## src/rtl/param_echo_tx.sv

```systemverilog
// UART readback of the pulse-parameter set as a fixed 8N1 byte frame.
// Define PARAM_ECHO_CHECKSUM_EN to append a mod-256 checksum byte (13-byte frame).
//
// state    | meaning
// ST_IDLE  | line idle high, waiting for start
// ST_START | start bit (low) of the current byte
// ST_DATA  | data bits, LSB first
// ST_STOP  | stop bit (high); last byte goes to ST_DONE
// ST_DONE  | one-cycle done pulse; start is accepted here too
module param_echo_tx #(
    parameter int unsigned CLKS_PER_BIT = 104
) (
    input  logic        clk,
    input  logic        resetn,
    input  logic        start,
    input  logic [31:0] per,
    input  logic [15:0] p1wid,
    input  logic [15:0] del,
    input  logic [15:0] p2wid,
    input  logic        cp,
    input  logic        bl,
    output logic        RS232_Tx,
    output logic        busy,
    output logic        done
);

    typedef enum logic [2:0] {
        ST_IDLE,
        ST_START,
        ST_DATA,
        ST_STOP,
        ST_DONE
    } state_t;

    localparam logic [15:0] BIT_LOAD = 16'(CLKS_PER_BIT - 1);
`ifdef PARAM_ECHO_CHECKSUM_EN
    localparam logic [3:0] LAST_BYTE = 4'd12;
`else
    localparam logic [3:0] LAST_BYTE = 4'd11;
`endif

    state_t      state;
    state_t      state_nxt;
    logic        accept;
    logic [15:0] clk_cnt;
    logic        bit_tick;
    logic [2:0]  bit_idx;
    logic [3:0]  byte_idx;
    logic [7:0]  tx_byte;

    logic [31:0] per_q;
    logic [15:0] p1wid_q;
    logic [15:0] del_q;
    logic [15:0] p2wid_q;
    logic        cp_q;
    logic        bl_q;

    assign bit_tick = (clk_cnt == 16'd0);

`ifdef PARAM_ECHO_CHECKSUM_EN
    logic [7:0] csum;
    assign csum = per_q[31:24] + per_q[23:16] + per_q[15:8] + per_q[7:0]
                + p1wid_q[15:8] + p1wid_q[7:0] + del_q[15:8] + del_q[7:0]
                + p2wid_q[15:8] + p2wid_q[7:0] + {6'b0, bl_q, cp_q};
`endif

    always_comb begin
        tx_byte = 8'h00;
        case (byte_idx)
            4'd0:  tx_byte = 8'hA5;
            4'd1:  tx_byte = per_q[31:24];
            4'd2:  tx_byte = per_q[23:16];
            4'd3:  tx_byte = per_q[15:8];
            4'd4:  tx_byte = per_q[7:0];
            4'd5:  tx_byte = p1wid_q[15:8];
            4'd6:  tx_byte = p1wid_q[7:0];
            4'd7:  tx_byte = del_q[15:8];
            4'd8:  tx_byte = del_q[7:0];
            4'd9:  tx_byte = p2wid_q[15:8];
            4'd10: tx_byte = p2wid_q[7:0];
            4'd11: tx_byte = {6'b0, bl_q, cp_q};
`ifdef PARAM_ECHO_CHECKSUM_EN
            4'd12: tx_byte = csum;
`endif
            default: tx_byte = 8'h00;
        endcase
    end

    always_comb begin
        state_nxt = state;
        accept    = 1'b0;
        RS232_Tx  = 1'b1;
        busy      = 1'b0;
        done      = 1'b0;
        case (state)
            ST_IDLE: begin
                if (start) begin
                    state_nxt = ST_START;
                    accept    = 1'b1;
                end
            end
            ST_START: begin
                RS232_Tx = 1'b0;
                busy     = 1'b1;
                if (bit_tick) state_nxt = ST_DATA;
            end
            ST_DATA: begin
                RS232_Tx = tx_byte[bit_idx];
                busy     = 1'b1;
                if (bit_tick && bit_idx == 3'd7) state_nxt = ST_STOP;
            end
            ST_STOP: begin
                busy = 1'b1;
                if (bit_tick) state_nxt = (byte_idx == LAST_BYTE) ? ST_DONE : ST_START;
            end
            ST_DONE: begin
                done = 1'b1;
                if (start) begin
                    state_nxt = ST_START;
                    accept    = 1'b1;
                end else begin
                    state_nxt = ST_IDLE;
                end
            end
            default: state_nxt = ST_IDLE;
        endcase
    end

    // Reset wins over accept, so start is ignored while resetn is low.
    always_ff @(posedge clk) begin
        if (!resetn) begin
            state    <= ST_IDLE;
            clk_cnt  <= '0;
            bit_idx  <= '0;
            byte_idx <= '0;
            per_q    <= '0;
            p1wid_q  <= '0;
            del_q    <= '0;
            p2wid_q  <= '0;
            cp_q     <= 1'b0;
            bl_q     <= 1'b0;
        end else begin
            state <= state_nxt;
            if (accept) begin
                clk_cnt  <= BIT_LOAD;
                bit_idx  <= '0;
                byte_idx <= '0;
                per_q    <= per;
                p1wid_q  <= p1wid;
                del_q    <= del;
                p2wid_q  <= p2wid;
                cp_q     <= cp;
                bl_q     <= bl;
            end else if (busy) begin
                if (bit_tick) begin
                    clk_cnt <= BIT_LOAD;
                    if (state == ST_DATA) bit_idx <= bit_idx + 3'd1;
                    if (state == ST_STOP) byte_idx <= byte_idx + 4'd1;
                end else begin
                    clk_cnt <= clk_cnt - 16'd1;
                end
            end
        end
    end

endmodule

```

## config.mk

```make
export PLATFORM = ihp-sg13g2
export DESIGN_NAME = param_echo_tx
export DESIGN_NICKNAME = d
export VERILOG_FILES = /design/src/rtl/param_echo_tx.sv
export SDC_FILE = /design/constraint.sdc
export NUM_CORES = 1
export LEC_CHECK = 0
export BUFFER_PORTS_ARGS = -buffer_cell sg13g2_buf_2
export CORE_ASPECT_RATIO = 1.75
export CORE_MARGIN = 20
export CORE_UTILIZATION = 45
export DETAILED_ROUTE_END_ITERATION = 16
export PLACE_DENSITY_LB_ADDON = 0.3
export SLEW_MARGIN = 20
export SYNTH_ARGS = -nofsm -noshare
export SYNTH_HDL_FRONTEND = slang
export SYNTH_SLANG_ARGS = --single-unit
```

## constraint.sdc

```tcl
create_clock -name clk -period 1.8 [get_ports clk]
set_clock_uncertainty 0.05 [all_clocks]
set_input_delay 0.27 -clock clk [delete_from_list [all_inputs] [get_ports clk]]
set_output_delay 0.27 -clock clk [all_outputs]
set_load 0.1 [all_outputs]
```

==> results of run 1 <==
[registers in the layout (all words and copies together) (netlist names)]
name      cells
clk_cnt      16
bl_q          1
bit_idx       3
cp_q          1
state         3
p2wid_q      16
per_q        32
p1wid_q      16
byte_idx      4
del_q        16
[cell families after synthesis]
family / Yosys count
muxes: 12
and+or+nand+nor: 308
xor gates and xnor gates: 21
buffers and inverters: 74
DFF: 108
other: 1
AOI/OAI and AO/OA: 140
[cell type report]
type                    count  area [µm²]
repair buffers            193        1750
clock inverters             4        21.8
clock buffers              17         749
flip-flops and latches    108        5300
tie cells                 108         784
multi-input cells         481        4570
fillers                  1232        9300
inverters                  14        78.0
[routing by layer]
metal,track usage,vias up
Metal1,-,2804
Metal2,0.253,2473
Metal3,0.112,243
Metal4,0.0116,4
Metal5,0,-
[critical path: cells and delay by family, from the launching register on]
kind | cells | cell delay, ns
flip-flops | 1 | 0.24
AO/OA/AOI/OAI | 5 | 0.68
AND/OR/NAND/NOR | 2 | 0.16
buffers and inverters | 3 | 0.30
[power by group]
group	total, W	switching [W]	internal [W]
Sequential	0.00365	0.000115	0.00354
Combinational	0.000797	0.000485	0.000313
Clock	0.00201	0.000673	0.00134
[through the flow]
step	setup slack (ns)	hold slack, ns	TNS, ns
2_1_floorplan	-0.107	0.216	-0.107
3_3_place_gp	-0.0582	0.235	-0.0582
3_5_place_dp	-0.0427	0.243	-0.0427
4_1_cts	-0.167	0.0636	-0.167
5_1_grt	-0.324	0.0647	-0.324
6_report	-0.194	0.0932	-0.194
[placed cells by master (no fill, tap or decap), types with 9 or more instances in the layout]
master and n:
sg13g2_nor2b_2 9, sg13g2_buf_2 95, sg13g2_dfrbpq_1 104, sg13g2_nor2_1 35, sg13g2_buf_8 9, sg13g2_buf_16 17
sg13g2_xnor2_1 14, sg13g2_buf_1 88, sg13g2_nand3_1 108, sg13g2_inv_1 17, sg13g2_a22oi_1 18, sg13g2_a21oi_1 99
sg13g2_nor3_1 9, sg13g2_nand2_1 102, sg13g2_tiehi 108, sg13g2_mux2_1 11, sg13g2_o21ai_1 15
[final timing paths]
check	startpoint	endpoint	slack [ns]	depth (start not counted)
worst min-delay path	p1wid[0]	p1wid_q[0]	0.09	3
worst min register to register	per_q[14]	per_q[14]	0.25	2
worst max register to register	clk_cnt[3]	byte_idx[3]	0.27	7
worst max-delay path	byte_idx[2]	RS232_Tx	-0.19	10
[timing repair]
item,in CTS,in global routing
setup buffers,11,5
gates resized for setup,26,2
endpoints found under the setup margin,1,1
pin swaps,10,5
==> results.md, run 1 <==
* **total global routing track utilization** 0.0895
* **max incr delay on CP** 0.24 ns
* **# hold bufs at CTS** 0
* **biggest area contributors in the synthesized netlist** sg13g2_dfrbpq_1 51%, sg13g2_nand3_1 9.4%, sg13g2_a21oi_1 8.6%
* **cell with the most instances on the worst path** sg13g2_o21ai_1
* **Post-DRT Antenna Nets** 0
* **maximum clock insertion buffer count** 2
* **detailed-route vias per instance** 5.97
* **wire length per cell after detailed routing** 26.3 µm
* **layout overhead on the synthesized area** 27.2%
* **Horiz. Die Dim** 155 µm
* **global-route wire length before repair** 37,000 µm
* **classification of the worst-slack hold path** in2reg
* **final core utilization** 0.587
* **Detailed Routing Iterations Pass 1** 5
* **number of antenna violations at the first check in global routing** 0
* **share of cells above drive strength 1** 0.157
* **routed vias** 5,524
* **Synth area leader** sg13g2_dfrbpq_1
* **CTS buffer count** 17
* **Die Footprint** 37,400 µm²
* **largest net degree at the start of global routing** 17
* **Metal2 Routed Length** 13,700 µm
* **Compound-Gate Fraction of Synth Area** 0.129
* **worst setup margin** -0.194 ns
* **total Metal3 wirelength after detailed routing** 8490 µm
* **max capacitance violation total** 0
* **chain of cells forming the critical path** buf_8 > nor2_2 > a22oi_1 > o21ai_1 > o21ai_1 > nand4_1 > a221oi_1 > o21ai_1 > buf_2 > buf_16
* **CP max stage cell** sg13g2_dfrbpq_2
* **number of max-fanout violations in the final report** 1
* **Synth warnings** 1
* **DR WL Metal4** 2130 µm
* **DPL Wire Length** 20,000 µm
* **height of the die** 241 µm
* **count of nets after finishing** 1,008
* **startpoint type of the worst setup path** flop
* **I/O pin cnt** 88
* **Slew Viols, Final** 0
* **hold violation total from the final report** 0
* **area share of and/or/nand/nor cells after synthesis** 0.253
* **sequential cell area fraction in the yosys report** 0.508
* **number of distinct library cells after synthesis** 34
* **power density relative to cell area** 488 nW/µm²
* **Synth Cell Area** 10,400 µm²
* **# clock sinks** 108
* **# H-tree levels** 4
* **actual slew at the worst max-slew pin** 0.258 ns
* **placer's final routability congestion estimate** 0.570
* **data required time at the worst endpoint** 1.48 ns
* **Period Utilization, post-route** 1.11
* **Port-buffer cells** 87
* **area of all placed cells without fillers** 13,200 µm²
* **cell at the root of the clock tree** sg13g2_buf_8
* **largest family of logic cells by synthesized area** simple AND/OR/NAND/NOR gates
* **status** complete, but fails checks
* **total congestion overflow** 0
* **total placed instance area** 12,200 µm²
* **mean instance size in the synthesized netlist** 15.7 µm²
* **clock-pin slew of the registers on the worst-case setup and hold paths** 0.03 ns
* **DP Cell Count** 888
* **reported leakage power** 650 nW
* **total length of routed wires** 24,300 µm
* **violations in the final reports** max-fanout violations, negative setup slack
* **fin crit period** 1.99 ns
* **#FFs+latches synth** 108
* **vias in the first global route** 5,418
* **highest routing layer actually used** Metal5
* **cell count after synthesis** 664
* **later-pin clock latency in the skew report** 0.30 ns
* **biggest fanout along the worst timing path** 7
* **Inserted Diodes** 0
* **final instance count without filler cells** 925
* **maximum VDD drop** 10,400 µV
* **leading cell types by count after synthesis** 108 x sg13g2_dfrbpq_1, 108 x sg13g2_nand3_1, 102 x sg13g2_nand2_1
* **arrival time of data at the critical path endpoint** 1.67 ns
* **top cell type's share of synthesized area** 0.508
* **DRC Markers** 0
* **CTS tree** built
* **setup repair after global routing missed its margin** true
* **area of the placeable core** 22,500 µm²
* **max frequency** 0.502 GHz
* **placement row count** 52
* **number of tap instances** 0
* **category of the most critical setup path** reg2out
* **drt initial violations** 396
* **endpoint type of the worst setup path** output port
* **fraction of synthesized area in multiplexers** 0.0228
* **leading register cell type out of synthesis** sg13g2_dfrbpq_1
* **final setup vio count** 1
* **effective utilization at floorplan** 0.462
* **Max transition margin** 0.897
* **Design Power** 0.00646 W
* **XOR/XNOR share of the synthesized area** 0.0293
Power figures use the tool's default switching activity.
==> run 2, diff against run 1 <==
--- a/config.mk
+++ b/config.mk
@@ -9,6 +9,7 @@
 export CORE_ASPECT_RATIO = 1.75
 export CORE_MARGIN = 20
 export CORE_UTILIZATION = 45
+export CTS_BUF_LIST = sg13g2_buf_8
 export DETAILED_ROUTE_END_ITERATION = 16
 export PLACE_DENSITY_LB_ADDON = 0.3
 export SLEW_MARGIN = 20
==> run 2 against run 1 <==
Against the previous run:
- the flow still finishes with violations (max-fanout violations, negative setup slack)
- clock power shrank 37%
- die area did not move
- register-to-register slack worse by 0.06 ns
- global-route usage shrank 0.069 points
- combinational power about the same
- largest power group unchanged
==> results.md, run 2 (synthesis gave the netlist of run 1 again) <==
* **status** complete, but fails checks, unchanged
* **violations in the final reports** max-fanout violations, negative setup slack, unchanged
* **classification of the worst-slack hold path** in2reg, unchanged
* **DPL Wire Length** 20,000 µm, unchanged
* **later-pin clock latency in the skew report** 0.24 ns, was 0.30 ns
* **actual slew at the worst max-slew pin** 0.256 ns, was 0.258 ns
* **startpoint type of the worst setup path** flop, unchanged
* **Switch Pwr** 0.00117 W, was 0.00127 W
* **switching portion of total power** 0.204, was 0.197
* **fin crit period** 1.92 ns, was 1.99 ns
* **category of the most critical setup path** reg2out, unchanged
* **Post-DRT Antenna Nets** 0, unchanged
* **routed vias** 5,544, was 5,524
* **Slew Viols, Final** 0, unchanged
* **Period Utilization, post-route** 1.07, was 1.11
* **arrival time of data at the critical path endpoint** 1.60 ns, was 1.67 ns
* **number of antenna violations at the first check in global routing** 0, unchanged
* **sequential power share** 0.639, was 0.565
* **effective utilization at floorplan** 0.462, unchanged
* **DRC Markers** 0, unchanged
* **CP max stage cell** sg13g2_dfrbpq_2, unchanged
* **CTS buffer count** 17, unchanged
* **endpoint type of the worst setup path** output port, unchanged
* **footprint of the flip-flops and latches** 5300 µm², unchanged
* **total of fill cells in the finished design** 1,272, was 1,232
* **Hold Crit Depth** 3, unchanged
* **hold violation total from the final report** 0, unchanged
* **clock-pin slew of the registers on the worst-case setup and hold paths** 0.03 ns, about the same
* **max reg flops** 32, unchanged
* **area occupied by multi-input gates** 4560 µm², was 4570 µm²
* **total congestion overflow** 0, unchanged
* **drt initial violations** 294, was 396
* **reg2reg path depth** 7, unchanged
* **Clk network pwr share** 0.221, was 0.311
* **commonest cells after routing, fill and taps aside** 108 x sg13g2_nand3_1, 108 x sg13g2_tiehi, 104 x sg13g2_dfrbpq_1, unchanged
* **maximum clock insertion buffer count** 2, unchanged
* **height of the die** 241 µm, unchanged
* **max capacitance violation total** 0, unchanged
* **total length of routed wires** 24,000 µm, was 24,300 µm
* **power density relative to cell area** 443 nW/µm², was 488 nW/µm²
* **max frequency** 0.520 GHz, was 0.502 GHz
* **Port-buffer cells** 87, unchanged
* **final setup vio count** 1, unchanged
* **family of cells with the greatest summed delay on the critical path** simple AND/OR/NAND/NOR gates, was compound AO/OA/AOI/OAI gates
* **Horiz. Die Dim** 155 µm, unchanged
* **worst setup margin** -0.122 ns, was -0.194 ns
* **Inserted Diodes** 0, unchanged
* **cell at the root of the clock tree** sg13g2_buf_8, unchanged
* **Power Internal** 0.00454 W, was 0.00519 W
* **area of all placed cells without fillers** 12,900 µm², was 13,200 µm²
* **Max transition margin** 0.898, was 0.897
* **detailed-route vias per instance** 6.00, was 5.97
* **data required time at the worst endpoint** 1.48 ns, about the same
* **# clock sinks** 108, unchanged
* **layout overhead on the synthesized area** 23.6%, was 27.2%
* **buffers plus inverters on the worst setup path** 3, unchanged
* **maximum VDD drop** 10,700 µV, was 10,400 µV
* **CTS tree** built, unchanged
* **Die Footprint** 37,400 µm², unchanged
* **Detailed Routing Iterations Pass 1** 4, was 5
* **reported leakage power** 659 nW, was 650 nW
* **biggest fanout along the worst timing path** 6, was 7
* **count of nets after finishing** 1,007, was 1,008
* **WHS** 0.158 ns, was 0.0932 ns
* **vias in the first global route** 5,424, was 5,418
* **total global routing track utilization** 0.0888, was 0.0895
* **area of the placeable core** 22,500 µm², unchanged
* **instance count on the critical path** 10, unchanged
* **global-route wire length before repair** 37,000 µm, about the same
* **max incr delay on CP** 0.22 ns, was 0.24 ns
* **I/O pin cnt** 88, unchanged
* **logic gate share of total power** 0.140, was 0.123
* **Setup Total Neg Slack** -0.122 ns, was -0.194 ns
* **total placed instance area** 12,200 µm², unchanged
* **share of cells above drive strength 1** 0.155, was 0.157
* **placer's final routability congestion estimate** 0.570, unchanged
* **chain of cells forming the critical path** buf_8 > nor2b_2 > a221oi_1 > nor3_1 > nor4_1 > nor4_1 > o21ai_1 > o21ai_1 > buf_2 > buf_16, was buf_8 > nor2_2 > a22oi_1 > o21ai_1 > o21ai_1 > nand4_1 > a221oi_1 > o21ai_1 > buf_2 > buf_16
* **number of tap instances** 0, unchanged
* **wire length per cell after detailed routing** 26.0 µm, was 26.3 µm
* **largest register by flop count** per_q, unchanged
* **placement row count** 52, unchanged
* **number of max-fanout violations in the final report** 1, unchanged
* **setup repair after global routing missed its margin** true, unchanged
* **# H-tree levels** 4, unchanged
* **largest net degree at the start of global routing** 17, unchanged
==> run 2: cell count changes in the layout (fill, tap and decap cells not counted), sizes merged <==
cell,before,now
buf,210,209
==> run 2: worst reg2reg max path: stages, from the launching register on <==
cell and delay (ns):
sg13g2_dfrbpq_1 0.21, sg13g2_nor4_1 0.17, sg13g2_and4_1 0.19, sg13g2_and2_1 0.18
sg13g2_and3_1 0.23, sg13g2_nand4_1 0.23, sg13g2_xor2_1 0.15, sg13g2_nor2_1 0.06
==> run 2: final cells by class <==
cell class / count / area share
inverters: 14 / 0.00606
clock buffers: 17 / 0.0311
repair buffers: 192 / 0.134
clock inverters: 4 / 0.00169
tie cells: 108 / 0.0609
multi-input cells: 481 / 0.354
flip-flops and latches: 108 / 0.412
==> run 2: what timing repair did <==
action / CTS / global route
setup endpoints to repair: 1 / 1
endpoints found under the hold margin: 0 / 0
hold buffers: 0 / 0
setup buffers: 11 / 4
resized for setup: 25 / 2
pin swaps: 8 / 6
==> run 2: final timing paths <==
path         slack (ns)           to        start
max reg2reg        0.21  byte_idx[3]  clk_cnt[11]
min                0.16   p1wid_q[0]     p1wid[0]
max               -0.12     RS232_Tx  byte_idx[0]
min reg2reg        0.25    per_q[14]    per_q[14]
==> run 2: per-stage QoR <==
stage | total power (W) | instances | setup slack [ns] | util
2_1_floorplan | 0.00418 | 771 | -0.107 | -
3_3_place_gp | 0.00444 | 887 | -0.0582 | 0.540
3_5_place_dp | 0.00447 | 888 | -0.0427 | 0.541
4_1_cts | 0.00573 | 920 | -0.0936 | 0.569
5_1_grt | 0.00590 | 924 | -0.264 | 0.571
6_report | 0.00571 | 924 | -0.122 | 0.571
==> run 2: per-layer routing <==
metal	up-vias	global-route usage	routed length (µm)
Metal2	2534	0.250	13700
Metal4	0	0.0114	1780
Metal1	2804	-	-
Metal5	-	0	0
Metal3	206	0.112	8540
==> run 2: power groups by stage <==
stage	Combinational, W	Sequential (W)	Clock (W)
after detailed placement	0.000788	0.00368	0
final	0.000798	0.00365	0.00126
after floorplan	0.000556	0.00362	0
after global placement	0.000761	0.00367	0
after global routing	0.000885	0.00366	0.00135
after CTS	0.000794	0.00365	0.00128
==> run 3, diff against run 2 <==
--- a/config.mk
+++ b/config.mk
@@ -7,7 +7,7 @@
 export LEC_CHECK = 0
 export BUFFER_PORTS_ARGS = -buffer_cell sg13g2_buf_2
 export CORE_ASPECT_RATIO = 1.75
-export CORE_MARGIN = 20
+export CORE_MARGIN = 24
 export CORE_UTILIZATION = 45
 export CTS_BUF_LIST = sg13g2_buf_8
 export DETAILED_ROUTE_END_ITERATION = 16
==> constraint.sdc (replaced) <==
create_clock -name clk -period 2.1 [get_ports clk]
set_clock_uncertainty 0.05 [all_clocks]
set_input_delay 0.315 -clock clk [delete_from_list [all_inputs] [get_ports clk]]
set_output_delay 0.315 -clock clk [all_outputs]
set_load 0.1 [all_outputs]
==> run 3 against run 2 <==
Against the previous run:
- the flow finishes with violations (max-fanout violations)
- non-clock buffer count decreased by 19
- final area decreased by 1.3%
- register-to-register slack improved by 0.32 ns
- via count decreased by 3.0%
- die area increased by 8.6%
- sequential cell count unchanged
- clock power decreased by 14%
- routed wire length decreased by 0.44%
- first-iteration DRC count increased by 30%
- critical path depth unchanged
- power decreased by 14%
- worst hold slack improved by 0.048 ns
- largest power group unchanged
- highest routed layer is now Metal5
==> results.md, run 3 (synthesis gave the netlist of run 1 again) <==
* **status** complete, but fails checks, unchanged
* **violations in the final reports** max-fanout violations, was max-fanout violations, negative setup slack
* **# hold bufs at CTS** 0, unchanged
* **largest register by flop count** per_q, unchanged
* **commonest cells after routing, fill and taps aside** 108 x sg13g2_nand3_1, 108 x sg13g2_tiehi, 104 x sg13g2_dfrbpq_1, unchanged
* **category of the most critical setup path** reg2out, unchanged
* **logic gate share of total power** 0.138, was 0.140
* **clock-pin slew of the registers on the worst-case setup and hold paths** 0.03 ns, about the same
* **# H-tree levels** 4, unchanged
* **number of max-fanout violations in the final report** 1, unchanged
* **fin crit period** 1.99 ns
* **drt initial violations** 381, was 294
* **Horiz. Die Dim** 163 µm, was 155 µm
* **classification of the worst-slack hold path** in2reg, unchanged
* **Max transition margin** 0.901, was 0.898
* **Switch Pwr** 0.000996 W, was 0.00117 W
* **Inserted Diodes** 0, unchanged
* **max frequency** 0.503 GHz
* **switching portion of total power** 0.204, about the same
* **routed vias** 5,375, was 5,544
* **height of the die** 249 µm, was 241 µm
* **Slew Viols, Final** 0, unchanged
* **max incr delay on CP** 0.24 ns, was 0.22 ns
* **total Metal3 wirelength after detailed routing** 8790 µm, was 8540 µm
* **total of fill cells in the finished design** 1,263, was 1,272
* **total congestion overflow** 0, unchanged
* **DRC Markers** 0, unchanged
* **maximum VDD drop** 5760 µV, was 10,700 µV
* **actual slew at the worst max-slew pin** 0.247 ns, was 0.256 ns
* **cell at the root of the clock tree** sg13g2_buf_8, unchanged
* **chain of cells forming the critical path** buf_1 > nor2_2 > buf_2 > a22oi_1 > o21ai_1 > nor4_2 > o21ai_1 > a21oi_1 > o21ai_1 > buf_16, was buf_8 > nor2b_2 > a221oi_1 > nor3_1 > nor4_1 > nor4_1 > o21ai_1 > o21ai_1 > buf_2 > buf_16
* **total length of routed wires** 23,900 µm, was 24,000 µm
* **placement row count** 52, unchanged
* **layout overhead on the synthesized area** 22.0%, was 23.6%
* **Period Utilization, post-route** 0.947
* **number of antenna violations at the first check in global routing** 0, unchanged
* **startpoint type of the worst setup path** flop, unchanged
* **hold violation total from the final report** 0, unchanged
* **Metal2 Routed Length** 13,200 µm, was 13,700 µm
* **Port-buffer cells** 87, unchanged
* **area of all placed cells without fillers** 12,700 µm², was 12,900 µm²
* **reported leakage power** 671 nW, was 659 nW
* **Detailed Routing Iterations Pass 1** 4, unchanged
* **CTS buffer count** 17, unchanged
* **max capacitance violation total** 0, unchanged
* **largest net degree at the start of global routing** 17, unchanged
* **Post-DRT Antenna Nets** 0, unchanged
* **sequential power share** 0.640, was 0.639
* **global-route wire length before repair** 36,600 µm, was 37,000 µm
* **DPL Wire Length** 20,000 µm, about the same
* **DR WL Metal4** 1890 µm, was 1780 µm
* **final instance count without filler cells** 905, was 924
* **final setup vio count** 0, was 1
* **data required time at the worst endpoint** 1.74 ns, was 1.48 ns
* **buffers plus inverters on the worst setup path** 3, unchanged
* **power density relative to cell area** 384 nW/µm², was 443 nW/µm²
* **Design Power** 0.00488 W, was 0.00571 W
* **Setup Total Neg Slack** 0 ns, was -0.122 ns
* **total placed instance area** 12,100 µm², was 12,200 µm²
* **max reg flops** 32, unchanged
* **cell with the most instances on the worst path** sg13g2_o21ai_1
* **detailed-route vias per instance** 5.94, was 6.00
* **Die Footprint** 40,600 µm², was 37,400 µm²
* **DP Cell Count** 878, was 888
* **count of nets after finishing** 988, was 1,007
* **# clock sinks** 108, unchanged
* **effective utilization at floorplan** 0.462, unchanged
* **CTS tree** built, unchanged
* **endpoint type of the worst setup path** output port, unchanged
* **area of the placeable core** 22,500 µm², unchanged
* **CP max stage cell** sg13g2_dfrbpq_2, unchanged
* **I/O pin cnt** 88, unchanged
* **WHS** 0.206 ns, was 0.158 ns
* **biggest fanout along the worst timing path** 8, was 6
* **maximum clock insertion buffer count** 2, unchanged
* **vias in the first global route** 5,440, was 5,424
* **share of cells above drive strength 1** 0.160, was 0.155
* **arrival time of data at the critical path endpoint** 1.62 ns, was 1.60 ns
* **family of cells with the greatest summed delay on the critical path** compound AO/OA/AOI/OAI gates, was simple AND/OR/NAND/NOR gates
* **later-pin clock latency in the skew report** 0.23 ns, was 0.24 ns
* **number of tap instances** 0, unchanged
* **placer's final routability congestion estimate** 0.585, was 0.570
* **wire length per cell after detailed routing** 26.4 µm, was 26.0 µm
* **Power Internal** 0.00388 W, was 0.00454 W
* **total global routing track utilization** 0.0807, was 0.0888
* **Clk network pwr share** 0.222, was 0.221
## run 3: power by group through the flow
stage,Combinational (W),Clock (W),Sequential [W]
after CTS,0.000673,0.00110,0.00313
after detailed placement,0.000668,0,0.00315
after floorplan,0.000476,0,0.00310
final,0.000675,0.00108,0.00312
after global placement,0.000649,0,0.00315
after global routing,0.000755,0.00117,0.00314
## run 3: worst register-to-register path, delay by kind of cell (launching register included)
family,cells,stage delay (ns)
xor gates and xnor gates,1,0.14
DFF,1,0.22
and+or+nand+nor,6,1.04
## run 3: through the flow
stage	setup slack [ns]	util
global placement	0.205	0.535
floorplan	0.0280	-
global route	-0.00386	0.563
detailed placement	0.203	0.535
CTS	0.00509	0.557
finish	0.111	0.563
## run 3: routing by layer
metal / part of all wire / global-route usage / up-vias
Metal5: 0.0015 / 0 / -
Metal4: 0.079 / 0.0141 / 8
Metal3: 0.37 / 0.107 / 206
Metal2: 0.55 / 0.216 / 2397
Metal1: - / - / 2764
## run 3: layout make-up
| type | count | area, µm² | share of cell area |
|---|---|---|---|
| Multi-Input combinational cell | 481 | 4590 | 0.361 |
| Sequential cell | 108 | 5300 | 0.417 |
| Clock buffer | 17 | 401 | 0.0316 |
| Clock inverter | 4 | 21.8 | 0.00171 |
| Timing Repair Buffer | 173 | 1530 | 0.120 |
| Inverter | 14 | 83.5 | 0.00657 |
| Tie cell | 108 | 784 | 0.0617 |
## run 3: worst paths after layout
path | startpoint | end | slack, ns | cells after the start
setup / recovery | byte_idx[1] | RS232_Tx | 0.11 | 10
hold / removal | p1wid[8] | p1wid_q[8] | 0.21 | 3
setup reg to reg | clk_cnt[13] | byte_idx[3] | 0.53 | 7
hold reg to reg | clk_cnt[15] | clk_cnt[14] | 0.25 | 2
## run 3: timing repair
item / in CTS / in global routing
endpoints found under the setup margin: 1 / 1
resized for setup: 13 / 26
setup buffers: 1 / 6
pin swaps: 1 / 10
